==> src/rtl/pipe_control_unit.sv <==
// pipe_control_unit: decodes the ID opcode into a 10-bit control word and
// carries it through the ID/EX, EX/MEM and MEM/WB control registers, with
// freeze, branch-flush and load-use bubble handling plus saturating counters.
// Optional feature macro: PIPE_CTRL_LOADUSE_EN enables load-use detection
// and the stall counter; without it hazard_stall and stall_cnt are tied 0.
module pipe_control_unit #(
  parameter int REG_AW = 5,
  parameter int CNT_W  = 16
) (
  input  logic              clk,
  input  logic              rst_n,
  input  logic [5:0]        opcode_id,
  input  logic [REG_AW-1:0] rs_id,
  input  logic [REG_AW-1:0] rt_id,
  input  logic              stall_ext,
  input  logic              flush,
  output logic [9:0]        ctrl_ex,
  output logic [9:0]        ctrl_mem,
  output logic [9:0]        ctrl_wb,
  output logic              hazard_stall,
  output logic              illegal_id,
  output logic [CNT_W-1:0]  stall_cnt,
  output logic [CNT_W-1:0]  flush_cnt
);

  localparam logic [5:0] OP_RTYPE = 6'b000000;
  localparam logic [5:0] OP_LW    = 6'b100011;
  localparam logic [5:0] OP_SW    = 6'b101011;
  localparam logic [5:0] OP_BEQ   = 6'b000100;
  localparam logic [5:0] OP_NOT   = 6'b111111;
  localparam logic [5:0] OP_BR2   = 6'b111110;
  localparam logic [5:0] OP_JUMP  = 6'b000010;

  // Bit order: Saltoincond, RegDest, FuenteALU, MemaReg, EscrReg,
  // LeerMem, EscrMem, SaltoCond, ALUOp[1:0]
  logic [9:0] ctrl_dec;
  logic       load_use;

  // Opcode decode; unknown opcodes become a bubble and are flagged
  always_comb begin
    ctrl_dec   = 10'b0000000000;
    illegal_id = 1'b0;
    case (opcode_id)
      OP_RTYPE: ctrl_dec = 10'b0100100010;
      OP_LW:    ctrl_dec = 10'b0011110000;
      OP_SW:    ctrl_dec = 10'b0010001000;
      OP_BEQ:   ctrl_dec = 10'b0000000101;
      OP_NOT:   ctrl_dec = 10'b0010100000;
      OP_BR2:   ctrl_dec = 10'b0000000101;
      OP_JUMP:  ctrl_dec = 10'b1000000000;
      default:  illegal_id = 1'b1;
    endcase
  end

`ifdef PIPE_CTRL_LOADUSE_EN
  logic [REG_AW-1:0] rt_ex;

  // A load in EX writing a register the ID instruction reads; jumps read no
  // registers, and register 0 never creates a dependency
  assign load_use = ctrl_ex[4] & ctrl_ex[5] & (rt_ex != '0)
                  & ((rt_ex == rs_id) | (rt_ex == rt_id))
                  & (opcode_id != OP_JUMP);

  // Destination of the EX instruction, cleared whenever a bubble enters EX
  always_ff @(posedge clk or negedge rst_n) begin
    if (!rst_n) begin
      rt_ex <= '0;
    end else if (!stall_ext) begin
      if (flush || load_use) rt_ex <= '0;
      else                   rt_ex <= rt_id;
    end
  end

  // Saturating count of inserted load-use bubbles (flush takes precedence)
  always_ff @(posedge clk or negedge rst_n) begin
    if (!rst_n) begin
      stall_cnt <= '0;
    end else if (!stall_ext && !flush && load_use && (stall_cnt != '1)) begin
      stall_cnt <= stall_cnt + CNT_W'(1);
    end
  end
`else
  // rs/rt only matter for hazard detection, which is compiled out here
  logic unused_id_fields;
  assign unused_id_fields = ^{rs_id, rt_id};
  assign load_use  = 1'b0;
  assign stall_cnt = '0;
`endif

  assign hazard_stall = load_use & ~flush & ~stall_ext;

  // Control pipeline: freeze holds, flush kills EX and MEM, load-use bubbles EX
  always_ff @(posedge clk or negedge rst_n) begin
    if (!rst_n) begin
      ctrl_ex  <= '0;
      ctrl_mem <= '0;
      ctrl_wb  <= '0;
    end else if (!stall_ext) begin
      if (flush) begin
        ctrl_ex  <= '0;
        ctrl_mem <= '0;
        ctrl_wb  <= ctrl_mem;
      end else if (load_use) begin
        ctrl_ex  <= '0;
        ctrl_mem <= ctrl_ex;
        ctrl_wb  <= ctrl_mem;
      end else begin
        ctrl_ex  <= ctrl_dec;
        ctrl_mem <= ctrl_ex;
        ctrl_wb  <= ctrl_mem;
      end
    end
  end

  // Saturating count of accepted flushes; a frozen flush is counted once
  always_ff @(posedge clk or negedge rst_n) begin
    if (!rst_n) begin
      flush_cnt <= '0;
    end else if (!stall_ext && flush && (flush_cnt != '1)) begin
      flush_cnt <= flush_cnt + CNT_W'(1);
    end
  end

endmodule

==> config.mk <==
export PLATFORM = asap7
export DESIGN_NAME = pipe_control_unit
export DESIGN_NICKNAME = d
export VERILOG_FILES = /design/src/rtl/pipe_control_unit.sv
export SDC_FILE = /design/constraint.sdc
export NUM_CORES = 1
export LEC_CHECK = 0
export BUFFER_PORTS_ARGS = -buffer_cell BUFx4_ASAP7_75t_R
export CORE_MARGIN = 0.75
export CORE_UTILIZATION = 50
export CORNER = BC
export DETAILED_ROUTE_END_ITERATION = 8
export GPL_ROUTABILITY_DRIVEN = 0
export PLACE_DENSITY_LB_ADDON = 0.15
export SLEW_MARGIN = 25
export SYNTH_ARGS = -nofsm -noshare
export SYNTH_HDL_FRONTEND = slang
export SYNTH_SLANG_ARGS = --single-unit
==> constraint.sdc <==
# times in ps, capacitances in fF
create_clock -name clk -period 480 [get_ports clk]
set_clock_uncertainty 10 [all_clocks]
set_input_delay 24 -clock clk [delete_from_list [all_inputs] [get_ports clk]]
set_output_delay 24 -clock clk [all_outputs]
set_load 1 [all_outputs]
==> results.py, run 1 <==
metrics = {
    "power_and_ir_drop": {
        "pwr_density_cell_mw_per_mm2": 9220,
        "p_leak_nw": 19.2,
        "finalPower_w": 0.000354,
        "vdd_drop_max_mv": 1.98,
    },
    "layout": {
        "multi_input_comb_area_um2": 11.3,
        "layout_commonest_cell": "BUFx4",
        "final-seq-area_um2": 14.0,
        "nets": 331,
        "layout_common_cells": "BUFx4, INVx1, DFFASRHQNx1, TIEHIx1, TIELOx1",
        "fill_cells": 365,
        "syn_to_final_growth_pct": 28.4,
        "drive_gt1_share_pct": 31.4,
        "num_antenna_cells": 0,
    },
    "logic_synthesis": {
        "synth_area_um2": 29.9,
        "synth_area_per_cell_um2": 0.134,
        "ys_ff_latch": 37,
        "ys_warn_count": 1,
        "synth_top_area_share_pct": 46.9,
        "async_flop_share_pct": 100,
        "synth.distinct_cells": 28,
        "synth_cells": 224,
        "ys_top_cells_by_area": "DFFASRHQNx1, BUFx2, INVx1",
        "ys_seq_area_share_pct": 46.9,
        "synth_area_leader_cell": "DFFASRHQNx1",
        "synthFlopType": "DFFASRHQNx1",
    },
    "sta": {
        "min_period_ps": 215,
        "final-setup-viol-count": 0,
        "finalMaxSlewViolations": 0,
        "setup_tns_ps": 0,
        "tightest_slew_ps": 105,
        "fin_crit_sh_pct": 44.8,
        "slew_headroom_pct": 67.2,
        "fmax_ghz": 4.65,
        "hold_viol": 0,
        "rsz0062_at_grt": "false",
        "hold_slack_ps": 2.26,
    },
    "global_route": {
        "grt_pass1_wl_um": 873,
        "overflow": 0,
        "grt_pass1_vias": 2050,
        "track_usage_pct": 7.78,
        "grt_max_degree": 33,
    },
    "placement": {
        "numPortBuffers": 56,
        "post-dp-hpwl_um": 388,
    },
    "clock_tree": {
        "cts_hold_repair.buffers": 6,
        "cts_setup_buffers": 0,
        "cts_sinks": 37,
        "cts_buffers": 5,
        "cts_buffer_depth": 2,
        "clk_pin_slew_ps": 25,
        "clk_latency_ps": 38,
        "cts_tree": "built",
        "cts_root_buf": "BUFx2",
        "cts_max_level": 2,
        "postCtsResizedCells": 0,
    },
    "detailed_routing": {
        "avgViaCountPerCell": 5.62,
        "drt_iter0_drc": 31,
        "first_pass_iters": 3,
        "post-route-drc-count": 0,
        "wirelength_um": 512,
        "ant_nets": 0,
        "post_drt_wl_per_cell_um": 1.39,
        "vias": 2067,
    },
    "run_status": {
        "status": "finished, final reports clean",
    },
    "floorplanning": {
        "start_util_pct": 51.2,
        "rows": 28,
        "die_w_um": 9.23,
        "core-area_um2": 58.4,
        "dieArea_um2": 85.2,
        "die-height_um": 9.23,
        "boundaryPins": 84,
    },
    "worst_setup_path": {
        "r2r_slack_ps": 265,
        "slowest_delay_ps": 58,
        "crit_required_ps": 495,
        "arrival_ps": 230,
        "critPathMaxFanout": 8,
        "crit_type": "reg2reg",
        "crit_path_start_kind": "register",
        "slowest_stage": "DFFASRHQNx1",
        "crit_chain": "OR5x1 -> OR4x2 -> AND4x2 -> XNOR2x2",
        "cp-end-kind": "register",
    },
    "run": {
        "drv_cap": 0,
    },
    "worst_hold_path": {
        "min_path_type": "in2reg",
    },
}
where the power goes:
| part | internal (W) | switching, W |
|---|---|---|
| clock | 0.0000448 | 0.0000378 |
| sequential | 0.000118 | 0.0000263 |
| combinational | 0.0000759 | 0.0000512 |
| total | 0.000238 | 0.000115 |
Yosys cell counts (2+ instances only):
cell	number
OR5x1	8
XNOR2x1	3
NOR2x1	9
XNOR2x2	8
AO21x1	3
OA21x2	10
NAND2x1	9
OR2x2	6
NOR3x1	2
AND4x1	5
AND3x1	6
OAI21x1	8
OR4x1	3
DFFASRHQNx1	37
AO32x1	4
OR3x1	10
AOI21x1	2
OAI22x1	2
BUFx2	34
INVx1	47
per-stage QoR:
stage | util [%] | area [um2] | instances | setup WS [ps]
5_1_grt | 65.8 | 38.4 | 368 | 260
3_3_place_gp | 63.5 | 37.0 | 354 | 246
2_1_floorplan | - | 32.2 | 276 | 280
6_report | 65.8 | 38.4 | 368 | 265
4_1_cts | 65.8 | 38.4 | 368 | 265
3_5_place_dp | 63.5 | 37.0 | 354 | 245
layer usage:
metal  routed length (um)  vias up  GRT usage [%]
M1                      -      811              -
M2                    199     1096           17.0
M3                    238      119           14.6
M4                     42       41           2.95
M5                     31        0           3.89
M6                      0        0              0
M7                      0        -              0
critical path: cells and delay by family (launching register included):
family	cells	cell delay, ps
flops	1	58
xor+xnor	1	20
simple gates	3	112
worst paths after layout:
path / startpoint / endpoint / depth (start not counted)
min in group asynchronous: rst_n / ctrl_wb[2]$_DFFE_PN0N_ / 4
worst min register to register: ctrl_mem[5]$_DFFE_PN0N_ / ctrl_mem[5]$_DFFE_PN0N_ / 1
max in group asynchronous: rst_n / flush_cnt[11]$_DFFE_PN0P_ / 5
worst min-delay path: flush / ctrl_mem[7]$_DFFE_PN0N_ / 3
worst max register to register: flush_cnt[1]$_DFFE_PN0P_ / flush_cnt[9]$_DFFE_PN0P_ / 4
worst max-delay path: flush_cnt[1]$_DFFE_PN0P_ / flush_cnt[9]$_DFFE_PN0P_ / 4
area by class of cell:
cell class	count	area share (%)
clock buffers	8	2.35
inverters	47	5.36
multi-input cells	104	29.3
flip-flops and latches	37	36.5
well taps	56	4.25
tie cells	54	6.15
repair buffers	62	16.0
state kept, by name, indices dropped and copies added, names as in the netlist:
name       count
ctrl_ex        7
ctrl_mem       7
ctrl_wb        7
flush_cnt     16
kinds of logic (layout without fill, tap and decap cells):
kind of cell           after synthesis  after routing  synth area share [%]
AND/OR/NAND/NOR                     63             63                  20.4
buffers and inverters               81            117                  15.2
XOR/XNOR                            11             11                  6.05
flip-flops                          37             37                  46.9
other                                2             54                 0.293
AO/OA/AOI/OAI                       30             30                  11.2
Note: power is estimated with default switching activity, not from simulation.
==> run 2, diff against run 1 <==
Clock period 480 ps to 210 ps, I/O delays scaled along.
==> run 2 against run 1 <==
Compared with the run above: final area increased by 3.8%; flip-flop and latch count unchanged; via count up 5.1%; sequential share of layout area fell by 1.3 points; total power rose by 130%; largest cell class unchanged; setup slack got worse by 260 ps; wire length up 1.2%; combinational power increased to 3.0 times the previous value; first-iteration DRC count grew 23%; sequential power increased by 110%.
==> results.py, run 2 (synthesis results as in run 1) <==
metrics = {
    "worst_setup_path": {
        "crit_required_ps": 225,
        "critPathMaxFanout": 8,
        "r2r_slack_ps": 6,
        "crit_type": "reg2reg",
        "rr_endpoint": "flush_cnt[9]$_DFFE_PN0P_",
        "reg2regPathDepth": 4,
        "cp-end-kind": "register",
        "arrival_ps": 219,
        "rr_startpoint": "flush_cnt[4]$_DFFE_PN0P_",
        "crit_path_start_kind": "register",
        "crit_start": "flush_cnt[4]$_DFFE_PN0P_",
    },
    "global_route": {
        "grt_pass1_vias": 2097,
        "grt_max_degree": 38,
        "overflow": 0,
        "track_usage_pct": 7.81,
        "grt_pass1_wl_um": 880,
    },
    "detailed_routing": {
        "post_drt_wl_per_cell_um": 1.34,
        "wirelength_um": 518,
        "ant_nets": 0,
        "post-route-drc-count": 0,
        "drt_iter0_drc": 38,
        "vias": 2173,
        "avgViaCountPerCell": 5.60,
        "first_pass_iters": 3,
    },
    "layout": {
        "largest_reg_flops": 16,
        "nets": 352,
        "fill_cells": 363,
        "num_antenna_cells": 0,
        "regMostFlops": "flush_cnt",
        "layout.cells.non_filler": 388,
        "layout_common_cells": "BUFx4, INVx1, DFFASRHQNx1, TIEHIx1, BUFx2",
        "layout_commonest_cell": "BUFx4",
        "syn_to_final_growth_pct": 33.2,
        "drive_gt1_share_pct": 35.5,
        "fin_area_um2": 39.8,
    },
    "sta": {
        "finalMaxSlewViolations": 0,
        "slew_headroom_pct": 61.8,
        "min_period_ps": 204,
        "fin_crit_sh_pct": 97.3,
        "rsz0062_at_grt": "false",
        "tightest_slew_ps": 122,
        "hold_viol": 0,
        "fmax_ghz": 4.89,
        "setup_tns_ps": 0,
        "final-setup-viol-count": 0,
    },
    "run_status": {
        "status": "finished, final reports clean",
    },
    "worst_hold_path": {
        "hold_depth": 4,
        "min_path_type": "in2reg",
        "hold_end": "ctrl_mem[7]$_DFFE_PN0N_",
        "hold_start": "flush",
    },
    "floorplanning": {
        "start_util_pct": 51.2,
        "die_w_um": 9.23,
        "rows": 28,
        "dieArea_um2": 85.2,
        "core-area_um2": 58.4,
        "die-height_um": 9.23,
        "boundaryPins": 84,
    },
    "clock_tree": {
        "cts_buffer_depth": 2,
        "cts_tree": "built",
        "cts_max_level": 2,
        "postCtsResizedCells": 0,
        "cts_root_buf": "BUFx2",
        "clk_pin_slew_ps": 24,
        "clk_latency_ps": 38,
        "cts_buffers": 5,
        "cts_sinks": 37,
    },
    "placement": {
        "numPortBuffers": 56,
        "post-dp-hpwl_um": 404,
        "placedCellCount": 368,
        "placed_cell_area_um2": 38.3,
    },
    "power_and_ir_drop": {
        "vdd_drop_max_mv": 4.36,
        "finalPower_w": 0.000822,
        "p_leak_nw": 20.3,
        "pwr_density_cell_mw_per_mm2": 20600,
    },
    "run": {
        "drv_cap": 0,
    },
}
==> run 2: changes by cell type in the layout (fill, tap and decap cells not counted), sizes merged <==
| cell | delta |
|---|---|
| BUF | +20 |
==> run 2: power breakdown <==
group          leakage, nW  switching (W)  total, W  internal [W]
clock                0.413      0.0000818  0.000141     0.0000596
sequential            4.11      0.0000316  0.000301      0.000269
combinational         15.8       0.000159  0.000380      0.000221
total                 20.3       0.000272  0.000822      0.000550
==> run 2: what timing repair did <==
action | 4_1_cts | 5_1_grt
hold buffers | 13 | 0
endpoints found under the hold margin | 54 | 0
setup buffers | 0 | 0
==> run 2: how the worst max path moves through the flow <==
stage / to / slack [ps]
2_1_floorplan: flush_cnt[5]$_DFFE_PN0P_ / 10
3_3_place_gp: flush_cnt[5]$_DFFE_PN0P_ / 12
3_5_place_dp: flush_cnt[5]$_DFFE_PN0P_ / 10
4_1_cts: flush_cnt[9]$_DFFE_PN0P_ / 6
5_1_grt: flush_cnt[9]$_DFFE_PN0P_ / 3
6_report: flush_cnt[9]$_DFFE_PN0P_ / 6
==> run 2: cell type report <==
class / instances / area [um2] / share of cell area [%]
Tap cell: 56 / 1.63 / 4.10
Sequential cell: 37 / 14.0 / 35.2
Tie cell: 54 / 2.36 / 5.93
Clock buffer: 7 / 0.612 / 1.54
Inverter: 47 / 2.06 / 5.16
Timing Repair Buffer: 83 / 7.89 / 19.8
Multi-Input combinational cell: 104 / 11.3 / 28.3
==> run 2: metal layers <==
metal  vias up  track usage (%)  wire [um]
M1         854                -          -
M2        1161             16.2        194
M3         117             15.4        246
M4          41             2.95         45
M5           0             3.84         32
M6           0                0          0
M7           -                0          0
==> run 2: per-stage QoR <==
stage / hold slack [ps] / worst slack [ps] / utilization, %
floorplan: -16.4 / 10.2 / -
global placement: 14.6 / 12.5 / 65.6
detailed placement: 14.9 / 10.2 / 65.6
CTS: 0.758 / 6.31 / 68.2
global route: 0.301 / 3.48 / 68.2
finish: 0.852 / 5.68 / 68.2
==> run 2: critical path, stage by stage, from the launching register on <==
cell	delay (ps)
DFFASRHQNx1	47
OR5x1	46
OR4x2	45
AND4x2	22
XNOR2x2	21
==> run 3, diff against run 2 <==
Settings changed: GPL_TIMING_DRIVEN set to 0, SLEW_MARGIN 25 to 20.
==> run 3 against run 2 <==
Compared with the run above: critical path depth did not move; clock power barely moved; via count rose by 4.2%; global-route usage rose by 0.16 points.
==> results.py, run 3 (synthesis results as in run 1) <==
metrics = {
    "power_and_ir_drop": {
        "vdd_drop_max_mv": 4.46,
        "pwr_density_cell_mw_per_mm2": 19400,
        "finalPower_w": 0.000799,
        "p_leak_nw": 21.5,
    },
    "worst_setup_path": {
        "crit_start": "flush_cnt[0]$_DFFE_PN0P_",
        "rr_startpoint": "flush_cnt[0]$_DFFE_PN0P_",
        "cp-end-kind": "register",
        "crit_type": "reg2reg",
        "rr_endpoint": "flush_cnt[9]$_DFFE_PN0P_",
        "crit_end": "flush_cnt[9]$_DFFE_PN0P_",
        "critPathMaxFanout": 8,
        "crit_required_ps": 225,
        "crit_path_start_kind": "register",
        "r2r_slack_ps": 1,
        "reg2regPathDepth": 4,
        "arrival_ps": 224,
    },
    "detailed_routing": {
        "first_pass_iters": 2,
        "post-route-drc-count": 0,
        "ant_nets": 0,
        "drt_iter0_drc": 15,
        "post_drt_wl_per_cell_um": 1.29,
        "vias": 2264,
        "avgViaCountPerCell": 5.52,
        "wirelength_um": 528,
    },
    "clock_tree": {
        "cts_max_level": 2,
        "cts_sinks": 37,
        "clk_pin_slew_ps": 23,
        "cts_tree": "built",
        "clk_latency_ps": 38,
        "cts_buffer_depth": 2,
        "cts_buffers": 5,
        "cts_root_buf": "BUFx2",
    },
    "sta": {
        "tightest_slew_ps": 120,
        "hold_viol": 0,
        "fin_crit_sh_pct": 99.3,
        "min_period_ps": 209,
        "slew_headroom_pct": 62.6,
        "final-setup-viol-count": 0,
        "fmax_ghz": 4.79,
        "layout_setup_ws_ps": 1.40,
        "finalMaxSlewViolations": 0,
    },
    "layout": {
        "syn_to_final_growth_pct": 37.9,
        "fill_cells": 345,
        "num_antenna_cells": 0,
        "largest_reg_flops": 16,
        "layout.cells.non_filler": 410,
        "drive_gt1_share_pct": 39.8,
        "layout_common_cells": "BUFx4, BUFx2, INVx1",
        "nets": 374,
        "finish.utilization_pct": 70.7,
        "multi_input_comb_area_um2": 11.3,
        "final-seq-area_um2": 14.0,
        "fin_area_um2": 41.2,
        "layout_commonest_cell": "BUFx4",
        "regMostFlops": "flush_cnt",
    },
    "floorplanning": {
        "die_w_um": 9.23,
        "core-area_um2": 58.4,
        "rows": 28,
        "boundaryPins": 84,
        "start_util_pct": 51.2,
        "die-height_um": 9.23,
        "dieArea_um2": 85.2,
    },
    "placement": {
        "placed_cell_area_um2": 39.2,
        "preCtsSetupSlack_ps": -0.235,
        "post-dp-hpwl_um": 406,
        "numPortBuffers": 53,
        "placedCellCount": 385,
    },
    "worst_hold_path": {
        "min_path_type": "in2reg",
        "hold_start": "opcode_id[2]",
    },
    "global_route": {
        "grt_pass1_vias": 2126,
        "grt_max_degree": 38,
        "grt_pass1_wl_um": 892,
        "overflow": 0,
        "track_usage_pct": 7.97,
    },
    "run_status": {
        "status": "finished, final reports clean",
    },
    "run": {
        "drv_cap": 0,
    },
}
run 3: changes by cell type in the layout (fill, tap and decap cells not counted):
cell and change:
BUFx3 -8, OR4x1 -1, BUFx4 -3, OR4x2 +1, BUFx2 +33
run 3: critical path, stage by stage, from the launching register on:
cell and delay, ps:
DFFASRHQNx1 52, OR5x1 44, OR4x2 46, AND4x2 22, XNOR2x2 20
run 3: where the power goes:
part / internal [W] / total, W / switching (W)
clock: 0.0000596 / 0.000142 / 0.0000820
sequential: 0.000269 / 0.000320 / 0.0000508
combinational: 0.000203 / 0.000338 / 0.000134
run 3: worst min path at each step:
stage / endpoint / cells after the start / slack [ps]
final: ctrl_ex[2]$_DFFE_PN0N_ / 4 / 2
after global routing: ctrl_ex[2]$_DFFE_PN0N_ / 4 / 1
after CTS: ctrl_ex[2]$_DFFE_PN0N_ / 4 / 1
after detailed placement: flush_cnt[11]$_DFFE_PN0P_ / 1 / 15
after global placement: flush_cnt[11]$_DFFE_PN0P_ / 1 / 14
after floorplan: ctrl_ex[2]$_DFFE_PN0N_ / 0 / -16
run 3: stage by stage:
stage               setup TNS (ps)  hold WS [ps]
floorplan                        0         -16.4
global placement                 0          14.3
detailed placement          -0.246          14.9
CTS                              0          1.40
global route                -0.802          1.37
finish                           0          1.84
run 3: routing by layer:
layer	wire length [um]	vias up	global-route usage, %
M7	0	-	0
M6	0	0	0
M5	28	0	3.74
M4	55	41	3.24
M3	246	142	15.3
M2	198	1183	17.0
M1	-	898	-
run 3: area by class of cell:
cell class                 instances  share of cell area (%)
buffer                            34                    6.01
clock buffer                       7                    1.48
inverter                          47                    4.98
multi-input combinational        104                    27.3
sequential                        37                    34.0
tap                               56                    3.96
tie                               54                    5.73
timing repair buffer              71                    16.5
run 3: what timing repair did:
| item | CTS | global route |
|---|---|---|
| setup buffers | 2 | 4 |
| hold endpoints to repair | 42 | 0 |
| pin swaps | 0 | 2 |
| hold buffers | 12 | 0 |
| resized for setup | 0 | 1 |
| gates cloned | 0 | 0 |
| setup endpoints to repair | 4 | 3 |
